### src/rtl/hamming_rx_deser.sv
// Serial Hamming(7,4) receiver: deserializes MSB-first codewords, corrects
// single data-bit errors and presents each word through a valid/ready holding register.
module hamming_rx_deser #(
  parameter int CNT_W = 8
) (
  input  logic             clk,
  input  logic             rst,
  input  logic             bit_in,
  input  logic             bit_valid,
  output logic             bit_ready,
  input  logic             sync,
  output logic [3:0]       out_data,
  output logic [3:0]       out_raw,
  output logic [2:0]       out_syndrome,
  output logic             out_valid,
  input  logic             out_ready,
  output logic [CNT_W-1:0] err_count
);

  function automatic logic [2:0] calc_syndrome(input logic [6:0] c);
    return {c[3] ^ c[4] ^ c[5] ^ c[6],
            c[1] ^ c[2] ^ c[5] ^ c[6],
            c[0] ^ c[2] ^ c[4] ^ c[6]};
  endfunction

  // Parity-bit errors (syndromes 1, 2, 4) leave the data field untouched.
  function automatic logic [3:0] correct_data(input logic [6:0] c, input logic [2:0] s);
    logic [6:0] f;
    f = c;
    case (s)
      3'd3:    f[2] = ~f[2];
      3'd5:    f[4] = ~f[4];
      3'd6:    f[5] = ~f[5];
      3'd7:    f[6] = ~f[6];
      default: f = c;
    endcase
    return {f[6], f[5], f[4], f[2]};
  endfunction

  logic [2:0]       cnt_q, cnt_d;
  logic [5:0]       shreg_q, shreg_d;
  logic [3:0]       data_q, data_d;
  logic [3:0]       raw_q, raw_d;
  logic [2:0]       syn_q, syn_d;
  logic             valid_q, valid_d;
  logic [CNT_W-1:0] err_q, err_d;

  logic       bit_accept;
  logic       word_load;
  logic [6:0] codeword;
  logic [2:0] syn_new;

  assign bit_ready  = !((cnt_q == 3'd6) && valid_q && !out_ready);
  assign bit_accept = bit_valid && bit_ready;
  assign word_load  = bit_accept && (cnt_q == 3'd6) && !sync;
  assign codeword   = {shreg_q, bit_in};
  assign syn_new    = calc_syndrome(codeword);

  // Next-state for the bit counter and shift register.
  always_comb begin
    cnt_d   = cnt_q;
    shreg_d = shreg_q;
    if (sync) begin
      cnt_d   = 3'd0;
      shreg_d = 6'd0;
    end else if (bit_accept) begin
      if (cnt_q == 3'd6) begin
        cnt_d   = 3'd0;
        shreg_d = 6'd0;
      end else begin
        cnt_d   = cnt_q + 3'd1;
        shreg_d = {shreg_q[4:0], bit_in};
      end
    end else begin
      cnt_d   = cnt_q;
      shreg_d = shreg_q;
    end
  end

  // Next-state for the holding register and error counter.
  always_comb begin
    data_d  = data_q;
    raw_d   = raw_q;
    syn_d   = syn_q;
    valid_d = valid_q;
    err_d   = err_q;
    if (word_load) begin
      data_d  = correct_data(codeword, syn_new);
      raw_d   = {codeword[6], codeword[5], codeword[4], codeword[2]};
      syn_d   = syn_new;
      valid_d = 1'b1;
      if ((syn_new != 3'd0) && (err_q != {CNT_W{1'b1}})) begin
        err_d = err_q + CNT_W'(1);
      end else begin
        err_d = err_q;
      end
    end else if (valid_q && out_ready) begin
      valid_d = 1'b0;
    end else begin
      valid_d = valid_q;
    end
  end

  // State registers with synchronous reset.
  always_ff @(posedge clk) begin
    if (rst) begin
      cnt_q   <= 3'd0;
      shreg_q <= 6'd0;
      data_q  <= 4'd0;
      raw_q   <= 4'd0;
      syn_q   <= 3'd0;
      valid_q <= 1'b0;
      err_q   <= '0;
    end else begin
      cnt_q   <= cnt_d;
      shreg_q <= shreg_d;
      data_q  <= data_d;
      raw_q   <= raw_d;
      syn_q   <= syn_d;
      valid_q <= valid_d;
      err_q   <= err_d;
    end
  end

  assign out_data     = data_q;
  assign out_raw      = raw_q;
  assign out_syndrome = syn_q;
  assign out_valid    = valid_q;
  assign err_count    = err_q;

endmodule

### config.mk
export PLATFORM = asap7
export DESIGN_NAME = hamming_rx_deser
export DESIGN_NICKNAME = d
export VERILOG_FILES = /design/src/rtl/hamming_rx_deser.sv
export SDC_FILE = /design/constraint.sdc
export NUM_CORES = 1
export LEC_CHECK = 0
export BUFFER_PORTS_ARGS = -buffer_cell BUFx2_ASAP7_75t_R
export CAP_MARGIN = 15
export CORE_MARGIN = 1.5
export CORE_UTILIZATION = 35
export CORNER = TC
export DETAILED_ROUTE_END_ITERATION = 16
export SLEW_MARGIN = 5
export SYNTH_ARGS = -nofsm -noshare
export SYNTH_HDL_FRONTEND = slang
export SYNTH_SLANG_ARGS = --single-unit
### constraint.sdc
# times in ps, capacitances in fF
create_clock -name clk -period 350 [get_ports clk]
set_input_delay 17.5 -clock clk [delete_from_list [all_inputs] [get_ports clk]]
set_output_delay 17.5 -clock clk [all_outputs]
set_load 1 [all_outputs]
### asap7_excerpts/config.mk
# Excerpt of asap7/config.mk
# A value set with ?= is a default, which the design's own settings replace.
export DONT_USE_CELLS          = *x1p*_ASAP7* *xp*_ASAP7*
export DONT_USE_CELLS          += SDF* ICG*
export MIN_ROUTING_LAYER       ?= M2
export MIN_CLK_ROUTING_LAYER   ?= M4
export MAX_ROUTING_LAYER       ?= M7
### asap7_excerpts/tech.lef
# Excerpt of asap7/lef/asap7_tech_1x_201209.lef
LAYER M2
  TYPE ROUTING ;
  DIRECTION HORIZONTAL ;
  WIDTH 0.018 ;
  PITCH 0.045 0.036 ;
END M2
LAYER M3
  TYPE ROUTING ;
  DIRECTION VERTICAL ;
  PITCH 0.036 ;
  WIDTH 0.018 ;
END M3
LAYER M4
  TYPE ROUTING ;
  DIRECTION HORIZONTAL ;
  PITCH 0.048 ;
  WIDTH 0.024 ;
END M4
LAYER M5
  TYPE ROUTING ;
  DIRECTION VERTICAL ;
  PITCH 0.048 ;
  WIDTH 0.024 ;
END M5
LAYER M6
  TYPE ROUTING ;
  DIRECTION HORIZONTAL ;
  PITCH 0.064 ;
  WIDTH 0.032 ;
END M6
LAYER M7
  TYPE ROUTING ;
  DIRECTION VERTICAL ;
  PITCH 0.064 ;
  WIDTH 0.032 ;
  TYPE ROUTING ;
  DIRECTION VERTICAL ;
END M7
# Excerpt of asap7/lef/asap7sc7p5t_28_R_1x_220121a.lef
SITE asap7sc7p5t
  CLASS CORE ;
  SIZE 0.054 BY 0.270 ;
END asap7sc7p5t
### asap7_excerpts/setRC.tcl
# Excerpt of asap7/setRC.tcl
# kohm/um and fF/um, for estimates until the routed wires are extracted.
set_layer_rc -layer M2 -resistance 4.62311E-02 -capacitance 1.84542E-01
set_layer_rc -layer M3 -resistance 3.63251E-02 -capacitance 1.53955E-01
set_layer_rc -layer M4 -resistance 2.03083E-02 -capacitance 1.89434E-01
set_layer_rc -layer M5 -resistance 1.93005E-02 -capacitance 1.71593E-01
set_layer_rc -layer M6 -resistance 1.18619E-02 -capacitance 1.76146E-01
set_layer_rc -layer M7 -resistance 1.25311E-02 -capacitance 1.47030E-01
set_wire_rc -signal -resistance 3.23151E-02 -capacitance 1.73323E-01
set_wire_rc -clock -resistance 5.13971E-02 -capacitance 1.44549E-01
### asap7_excerpts/cells.lib
/* Excerpt of the cell library that the flow read, with its values unchanged. It holds, for a
   selection of cell families, the type with the most instances after synthesis of the first run. It
   also covers part of the worst setup path after synthesis of the first run. Delay tables are given
   for some arcs of that path. Of an arc's conditions, only those that set its delay on the path are
   kept. All files have the units and conditions of the first. Everything else is left out. */
/* asap7/lib/NLDM/asap7sc7p5t_INVBUF_RVT_TT_nldm_220122.lib.gz */
library (asap7sc7p5t_INVBUF_RVT_TT_nldm_211120) {
  delay_model : table_lookup;
  capacitive_load_unit (1,ff);
  leakage_power_unit : "1pW";
  time_unit : "1ps";
  voltage_unit : "1V";
  nom_temperature : 25;
  nom_voltage : 0.7;
  operating_conditions (PVT_0P7V_25C) {
    process : 1;
    temperature : 25;
    voltage : 0.7;
  }
  cell (INVx1_ASAP7_75t_R) {
    area : 0.04374;
    leakage_power () {
      value : 51.1588;
    }
    pin (Y) {
      direction : output;
      function : "!A";
    }
    pin (A) {
      direction : input;
      capacitance : 0.619928;
    }
  }
}
/* asap7/lib/NLDM/asap7sc7p5t_OA_RVT_TT_nldm_211120.lib.gz */
library (asap7sc7p5t_OA_RVT_TT_nldm_211120) {
  cell (OA211x2_ASAP7_75t_R) {
    area : 0.11664;
    leakage_power () {
      value : 158.446;
    }
    pin (Y) {
      direction : output;
      function : "(A1 * B * C) + (A2 * B * C)";
    }
    pin (A1) {
      direction : input;
      capacitance : 0.488092;
    }
    pin (A2) {
      direction : input;
      capacitance : 0.516908;
    }
    pin (B) {
      direction : input;
      capacitance : 0.393812;
    }
    pin (C) {
      direction : input;
      capacitance : 0.404454;
    }
  }
}
/* asap7/lib/NLDM/asap7sc7p5t_SEQ_RVT_TT_nldm_220123.lib */
library (asap7sc7p5t_SEQ_RVT_TT_nldm_220123) {
  cell (DFFHQNx1_ASAP7_75t_R) {
    area : 0.2916;
    leakage_power () {
      value : 229.737;
    }
    pin (QN) {
      direction : output;
      function : "IQN";
    }
    pin (CLK) {
      direction : input;
      capacitance : 0.474736;
    }
    pin (D) {
      direction : input;
      capacitance : 0.558822;
    }
    ff (IQN,IQNN) {
      clocked_on : "CLK";
      next_state : "!D";
    }
  }
}
/* asap7/lib/NLDM/asap7sc7p5t_SIMPLE_RVT_TT_nldm_211120.lib.gz */
library (asap7sc7p5t_SIMPLE_RVT_TT_nldm_211120) {
  lu_table_template (delay_template_7x7_x1) {
    variable_1 : input_net_transition;
    variable_2 : total_output_net_capacitance;
  }
  cell (AND3x2_ASAP7_75t_R) {
    area : 0.10206;
    pin (Y) {
      direction : output;
      function : "(A * B * C)";
      timing () {
        related_pin : "B";
        timing_sense : positive_unate;
        timing_type : combinational;
        cell_rise (delay_template_7x7_x1) {
          index_1 ("5, 10, 20, 40, 80, 160, 320");
          index_2 ("1.44, 2.88, 5.76, 11.52, 23.04, 46.08, 92.16");
          values ( \
            "27.904, 32.1262, 39.1463, 51.4735, 74.7174, 120.482, 211.726", \
            "29.0595, 33.2905, 40.3121, 52.6386, 75.8912, 121.662, 212.906", \
            "31.3807, 35.5937, 42.6091, 54.9426, 78.1903, 123.965, 215.21", \
            "35.785, 40.0174, 47.0362, 59.3252, 82.5819, 128.347, 219.592", \
            "42.7308, 47.1305, 54.3106, 66.9038, 90.23, 136.007, 227.258", \
            "52.5649, 57.1398, 64.5052, 77.1534, 100.608, 146.65, 237.858", \
            "66.2112, 71.3897, 79.162, 92.08, 115.594, 161.449, 252.999" \
          );
        }
      }
    }
    pin (A) {
      direction : input;
      capacitance : 0.590458;
    }
    pin (B) {
      direction : input;
      capacitance : 0.550805;
    }
    pin (C) {
      direction : input;
      capacitance : 0.584114;
    }
  }
  cell (NAND2x1_ASAP7_75t_R) {
    area : 0.08748;
    leakage_power () {
      value : 91.2355;
    }
    pin (Y) {
      direction : output;
      function : "(!A) + (!B)";
    }
    pin (A) {
      direction : input;
      capacitance : 0.990183;
    }
    pin (B) {
      direction : input;
      capacitance : 0.990331;
    }
  }
  cell (OR3x2_ASAP7_75t_R) {
    area : 0.10206;
    pin (Y) {
      direction : output;
      function : "(A) + (B) + (C)";
      timing () {
        related_pin : "C";
        timing_sense : positive_unate;
        timing_type : combinational;
        cell_fall (delay_template_7x7_x1) {
          index_1 ("5, 10, 20, 40, 80, 160, 320");
          index_2 ("1.44, 2.88, 5.76, 11.52, 23.04, 46.08, 92.16");
          values ( \
            "35.0402, 39.1877, 45.799, 56.8547, 76.6244, 114.465, 189.48", \
            "36.1763, 40.3225, 46.9183, 57.9874, 77.7488, 115.599, 190.615", \
            "38.1917, 42.3487, 48.9779, 60.0371, 79.8043, 117.647, 192.675", \
            "42.0813, 46.2295, 52.843, 63.8436, 83.6166, 121.312, 196.322", \
            "48.1552, 52.4161, 59.243, 70.4861, 90.3417, 128.208, 203.253", \
            "57.3211, 61.8759, 69.0057, 80.5717, 100.905, 138.785, 213.782", \
            "71.7453, 76.6106, 84.2146, 96.2526, 116.785, 155.01, 230.372" \
          );
        }
      }
    }
    pin (A) {
      direction : input;
      capacitance : 0.59146;
    }
    pin (B) {
      direction : input;
      capacitance : 0.551112;
    }
    pin (C) {
      direction : input;
      capacitance : 0.58047;
    }
  }
  cell (XOR2x2_ASAP7_75t_R) {
    area : 0.16038;
    pin (Y) {
      direction : output;
      function : "(A * !B) + (!A * B)";
      timing () {
        related_pin : "B";
        timing_sense : negative_unate;
        timing_type : combinational;
        when : "A";
        cell_rise (delay_template_7x7_x1) {
          index_1 ("5, 10, 20, 40, 80, 160, 320");
          index_2 ("1.44, 2.88, 5.76, 11.52, 23.04, 46.08, 92.16");
          values ( \
            "32.5345, 36.3248, 42.84, 54.7157, 77.7193, 123.356, 214.509", \
            "34.2749, 38.0655, 44.5554, 56.4433, 79.4343, 125.095, 216.234", \
            "37.7394, 41.5295, 48.0387, 59.902, 82.9035, 128.555, 219.702", \
            "43.6157, 47.4716, 53.9766, 65.8144, 88.7999, 134.452, 225.6", \
            "52.0016, 55.7896, 62.2897, 74.1808, 97.1982, 142.854, 233.986", \
            "63.9462, 67.7605, 74.2719, 86.1931, 109.219, 154.952, 246.014", \
            "81.2097, 85.0174, 91.5746, 103.507, 126.559, 172.199, 263.328" \
          );
        }
      }
    }
    pin (A) {
      direction : input;
      capacitance : 0.920837;
    }
    pin (B) {
      direction : input;
      capacitance : 0.972031;
    }
  }
}
# Use of the excerpt's cells after synthesis of the first run
# synth_cells_by_type
lib_cell	n	total_area_um2
DFFHQNx1	29	8.456
INVx1	28	1.225
NAND2x1	12	1.050
OA211x2	11	1.283
XOR2x2	4	0.642
AND3x2	2	0.204
OR3x2	1	0.102
other types (23)	86	9.535
all cells	173	22.497

# Cell delays on the worst setup path before layout of the first run
# Ideal clock, no wire load.
# synth_path_start
kind	register to register
launch_clk_at_ps	0.0
# synth_path_arcs
lib_cell	arc	edge_in_out	input_slew_ps	output_load_fF	arc_delay_ps
DFFHQNx1	CLK->QN	rise->fall	0.0	5.05	66.6
XOR2x2	B->Y	fall->rise	48.7	3.29	50.2
XOR2x2	A->Y	rise->fall	21.2	2.65	33.2
OR3x2	C->Y	fall->fall	16.0	2.85	41.4
BUFx6f	A->Y	fall->fall	19.6	10.97	26.7
NAND3x2	B->Y	fall->rise	17.2	1.51	16.9
AND3x2	B->Y	rise->rise	20.9	0.56	29.0
# synth_capture
arrival_time_ps	264.1
required_ps	329.8
slack_ps	65.7

==> results of run 1 <==
[stage by stage]
stage	power [uW]	setup WS [ps]	util [%]	hold WS [ps]	instances
2_1_floorplan	112.1	65.68	-	36.82	173
3_3_place_gp	113.2	52.40	40.77	44.66	251
3_5_place_dp	113.1	49.39	40.77	45.42	251
4_1_cts	164.8	50.11	41.89	2.356	260
5_1_grt	168.4	38.82	41.89	0.8892	260
6_report	163.9	49.01	41.89	2.465	260
[sequential cells by signal (all words and copies together) (netlist names)]
name / flops
cnt_q: 3
err_count: 8
out_data: 4
out_raw: 4
out_syndrome: 3
out_valid: 1
shreg_q: 6
[power groups by stage]
| stage | logic, uW | registers, uW | clock network [uW] |
|---|---|---|---|
| detailed placement | 10.6 | 102 | 0 |
| global placement | 10.7 | 102 | 0 |
| CTS | 11.0 | 98.2 | 55.7 |
| global route | 11.6 | 98.2 | 58.7 |
| floorplan | 9.63 | 102 | 0 |
| finish | 10.9 | 98.2 | 54.8 |
[layout make-up]
cell class / count / share of cell area, %
clock buffers: 7 / 2.113
well taps: 58 / 6.452
repair buffers: 31 / 9.010
inverters: 28 / 4.672
flip-flops and latches: 29 / 32.26
multi-input cells: 107 / 45.49
[worst max-delay path, stage by stage, from the launching register on]
cell,delay (ps)
DFFHQNx1,84
XNOR2x1,37
XNOR2x1,37
OR3x2,67
NAND3x2,30
AND3x2,31
[logic make-up after synthesis]
logic type / Yosys count
AOI/OAI and AO/OA: 37
buffers and inverters: 37
and+or+nand+nor: 57
DFF: 29
xor gates and xnor gates: 13
[synthesized netlist by cell type, drive strengths merged]
master  instances  area share [%]
OR2             5             1.9
OAI22           4             2.6
AO32            2             1.0
INV            28             5.4
AO21           11             4.3
AND5            1            0.52
DFFHQN         29              38
BUF             9             4.0
NAND2          12             4.7
OR5             2             1.0
AND3           12             4.8
OA21            4             1.8
NAND3           3             3.3
AOI21           3             1.6
OR3             5             2.0
NOR2            4             1.6
OR4             3             1.4
XNOR2           9             6.7
AND2            7             2.7
AND4            3             1.5
OA211          11             5.7
XOR2            4             2.9
OAI21           2             1.0
[worst max path at each step]
| stage | start | end | cells after the start |
|---|---|---|---|
| after floorplan | shreg_q[5] | err_count[2] | 6 |
| after global placement | shreg_q[5] | err_count[6] | 5 |
| after detailed placement | shreg_q[4] | err_count[6] | 5 |
| after CTS | shreg_q[4] | err_count[6] | 5 |
| after global routing | shreg_q[4] | err_count[6] | 5 |
| final | shreg_q[4] | err_count[6] | 5 |
[per-layer routing]
layer | up-vias | track usage, % | routed length [um]
M7 | - | 0 | 0
M6 | 0 | 0 | 0
M5 | 0 | 1.856 | 14
M4 | 20 | 1.241 | 21
M3 | 71 | 7.477 | 179
M2 | 790 | 9.247 | 174
M1 | 626 | - | -
==> out/qor.txt, run 1 <==
Depth of the most critical reg-to-reg path -> 5
RSZ-0062 raised after global routing -> no
Yosys warns -> 1
Final hold viol count -> 0
Internal power -> 124.2 uW
Routed vias/inst -> 5.796
Simple-gate share of the synthesized area -> 25.41%
Drt pass-1 iters -> 3
WP data required -> 387 ps
Layout area overhead -> 16.53%
Dpl cell area -> 25.52 sq um
Total negative slack -> 0 ps
Register Area -> 8.456 sq um
Filler Cell Count -> 308
Critical path class -> reg -> reg
Sequential power share -> 59.9%
Startpoint types -> flip-flop
Fmax -> 3322 MHz
Critical Path End Type -> flip-flop
Starting Density -> 35.95%
Adder-cell share of the synthesized area -> 0%
Max clock buf depth -> 2
Commonest non-fill, non-tap cells in the layout -> BUFx2 (34), DFFHQNx1 (29), INVx1 (28)
Maximum vdd ir drop -> 1125 uV
Setup bufs post-CTS -> 0
Slew @ Worst Pin -> 110.6 ps
RR Endpoint -> err_count[6]
Clock skew -> 3.698 ps
I/O Pins -> 27
Main combinational cell family by area after synthesis -> simple AND/OR/NAND/NOR gates
Fin crit period -> 301.0 ps
Drt drc -> 0
Antenna diodes -> 0
Outcome -> finished, final reports clean
Nets@finish -> 208
Final instance area -> 26.21 sq um
DIE WIDTH -> 11.02 um
Pwr/cell area -> 6252 nW/um^2
Tcrit/Tclk final -> 86.00%
Final HPWL DP -> 310.7 um
Final setup fails -> 0
CTS Hold Buffers Added -> 2
Vias in the first global route -> 1359
Syn Nets -> 179
WL final -> 390 um
Sequential area share after synthesis -> 37.59%
Root Driver -> BUFx2
Std cell rows -> 29
Hold crit path type -> in -> reg
Final ANT Viol Nets -> 0
Lkg Pwr -> 0.02535 uW
Hold Crit Start -> rst
CTS Buf Count -> 5
GR Overflow Total -> 0
Netlist cell types -> 30
CTS Sinks -> 29
Die H -> 11.02 um
Vias -> 1507
#FFs+latches synth -> 29
WHS Endpoint -> err_count[7]
Max-slew violation count -> 0
Compound-cell area share of the yosys netlist -> 18.02%
Commonest non-fill, non-tap cell in the layout -> BUFx2
Worst-Skew Late Latency -> 49 ps
Multi-input logic area -> 11.93 sq um
First-pass GRT wire length -> 641 um
Die ar. -> 121.4 sq um
Clock transition at the registers of the reported paths -> 27 ps
Critical R2R Launch -> shreg_q[4]
Synthesized netlist cell count -> 173
Share of cells above drive strength 1 -> 39.60%
Mapped Area -> 22.50 sq um
Mapped Avg Cell Area -> 0.1300 sq um
Drt first-iter violations -> 56
Number of port buffers -> 26
Max H-tree Level -> 2
Core area -> 62.58 sq um
XOR/XNOR share of the synthesized area -> 9.592%
CTS tree -> built
Slew HR -> 65.44%
Post_cts resized -> 0
Crit path DAT -> 338 ps
Routed length per placed instance -> 1.500 um
RePlAce Congestion -> 0.5206
Hold Path Stages -> 3
FF-to-FF setup slack -> 49 ps
Max-Cap Viols -> 0
Clock power frac -> 33.5%
Logic pwr share -> 6.6%
Tot GR Track Use -> 4.055%
Switch Pwr -> 39.72 uW
Pin count of the biggest net entering global routing -> 18
Sw Share -> 24.23%
Max FO, Critical Path -> 13
No activity file was read; power rests on OpenSTA's default activity.
==> run 2, diff against run 1 <==
CORE_ASPECT_RATIO = 0.8   (was not set)
CORE_UTILIZATION = 55   (was 35)
PLACE_DENSITY = 0.79   (was not set)
==> out/qor.txt, run 2 (synthesis results as in run 1) <==
CTS tree -> built
Max FO, Critical Path -> 13 (unchanged)
Nets@finish -> 207 (-0.48%)
Logic pwr share -> 6.6% (about the same)
Maximum vdd ir drop -> 2124 uV (+89%)
Critical path class -> reg -> reg
Starting Density -> 58.45% (+22 points)
Placed Instances -> 232 (-7.6%)
FF-to-FF setup slack -> 41 ps (-8 ps)
Worst-Skew Late Latency -> 49 ps (about the same)
Sequential power share -> 60.1% (+0.2 points)
Slew @ Worst Pin -> 105.4 ps (-5.179 ps)
Depth of the most critical reg-to-reg path -> 5 (unchanged)
Max reg flops -> 8 (unchanged)
Vias in the first global route -> 1414 (+4.0%)
Setup bufs post-CTS -> 0 (unchanged)
Non-filler instance count after layout -> 242 (-6.9%)
Commonest non-fill, non-tap cells in the layout -> BUFx2 (36), DFFHQNx1 (29), INVx1 (28)
Commonest non-fill, non-tap cell in the layout -> BUFx2
RSZ-0062 raised after global routing -> no
Fin crit period -> 308.6 ps (+7.634 ps)
CTS Buf Count -> 5 (unchanged)
Total negative slack -> 0 ps (unchanged)
DIE WIDTH -> 10.15 um (-7.9%)
Drt pass-1 iters -> 3 (unchanged)
I/O Pins -> 27 (unchanged)
Tot GR Track Use -> 5.565% (+1.5 points)
Final Core Density -> 66.44% (+25 points)
Hold crit path type -> in -> reg
Fmax -> 3240 MHz (-2.5%)
Crit path DAT -> 345 ps (+7 ps)
CTS Sinks -> 29 (unchanged)
Antenna diodes -> 0 (unchanged)
Final HPWL DP -> 307.5 um (-1.0%)
RePlAce Congestion -> 0.4835 (-7.1%)
Pwr/cell area -> 6393 nW/um^2 (+2.3%)
Critical Path End Type -> flip-flop
Core area -> 38.49 sq um (-38%)
RR Endpoint -> err_count[6]
Final setup fails -> 0 (unchanged)
Routed wl M3 -> 175 um (-2.2%)
Internal power -> 124.4 uW (+0.22%)
Final ANT Viol Nets -> 0 (unchanged)
Critical R2R Launch -> shreg_q[3]
First-pass GRT wire length -> 639 um (-0.31%)
Final hold viol count -> 0 (unchanged)
Switch Pwr -> 39.04 uW (-1.7%)
WP data required -> 387 ps (about the same)
Max-Cap Viols -> 0 (unchanged)
Routed length per placed instance -> 1.574 um (+5.0%)
Max H-tree Level -> 2 (unchanged)
Startpoint types -> flip-flop
Pin count of the biggest net entering global routing -> 18 (unchanged)
Die ar. -> 88.51 sq um (-27%)
Drt drc -> 0 (unchanged)
Clock power frac -> 33.3% (-0.2 points)
Lkg Pwr -> 0.02493 uW (-1.6%)
Root Driver -> BUFx2
Number of port buffers -> 26 (unchanged)
Vias -> 1499 (-0.53%)
Share of cells above drive strength 1 -> 39.60% (unchanged)
Clock transition at the registers of the reported paths -> 26 ps (about the same)
Std cell rows -> 20 (-31%)
GR Overflow Total -> 0 (unchanged)
Tcrit/Tclk final -> 88.18% (+2.2 points)
WL final -> 381 um (-2.3%)
CP Launch Point -> shreg_q[3]
Outcome -> finished, final reports clean
Drt first-iter violations -> 36 (-36%)
Max clock buf depth -> 2 (unchanged)
Max-slew violation count -> 0 (unchanged)
CP Capture Point -> err_count[6]
Slew HR -> 67.06% (+1.6 points)
Clock skew -> 3.931 ps (+0.2337 ps)
Die H -> 8.720 um (-21%)
M2 wire length -> 161 um (-7.5%)
M4 WL -> 33 um (+57%)
Sw Share -> 23.88% (-0.36 points)
Routed vias/inst -> 6.194 (+6.9%)
Layout area overhead -> 13.67%
## run 2: cell types whose count changed in the layout (fill, tap and decap cells not counted)
cell / delta
BUFx2: +2
BUFx4f: -1
BUFx6f: -1
## run 2: layer usage
layer  track usage [%]  up-vias  share of wire (%)
M6                   0        0                  0
M7                   0        -                  0
M5               1.900        0                2.9
M3               10.07       71                 46
M1                   -      625                  -
M2               12.61      783                 42
M4               2.837       20                8.7
## run 2: stage by stage
step	cell area, sq um	hold slack [ps]	total power (uW)	setup WS (ps)
after CTS	25.57	1.485	164.5	42.07
after floorplan	22.50	36.82	112.1	65.68
after detailed placement	24.84	42.99	113.0	42.91
final	25.57	2.676	163.5	41.38
after global placement	24.84	43.43	112.8	49.21
after global routing	25.57	0.2351	168.4	34.52
## run 2: worst min path at each step
stage / from / endpoint / cells past startpoint
floorplan: out_ready / out_valid / 2
global placement: rst / err_count[7] / 2
detailed placement: rst / err_count[7] / 2
CTS: rst / err_count[7] / 3
global route: rst / err_count[7] / 3
finish: rst / err_count[7] / 3
## run 2: what timing repair did
item                                   in CTS  in global routing
resized for setup                           0                  0
hold buffers                                2                  0
endpoints found under the hold margin       2                  0
## run 2: layout make-up
cell class              count  area (sq um)
well taps                  40         1.166
inverters                  28         1.225
clock buffers               8        0.5832
repair buffers             30         2.216
flip-flops and latches     29         8.456
fillers                   217         12.92
multi-input cells         107         11.93
## run 2: worst max-delay path: stages, from the launching register on
cell and delay [ps]:
DFFHQNx1 92, XNOR2x1 41, XOR2x2 36, OR3x2 63, NAND3x2 29, AND3x2 31
## run 2: power by group through the flow
stage	registers, uW	clock network [uW]	logic (uW)
2_1_floorplan	102	0	9.63
3_3_place_gp	103	0	10.3
4_1_cts	98.2	55.3	10.9
3_5_place_dp	103	0	10.5
6_report	98.2	54.4	10.8
5_1_grt	98.2	58.9	11.3
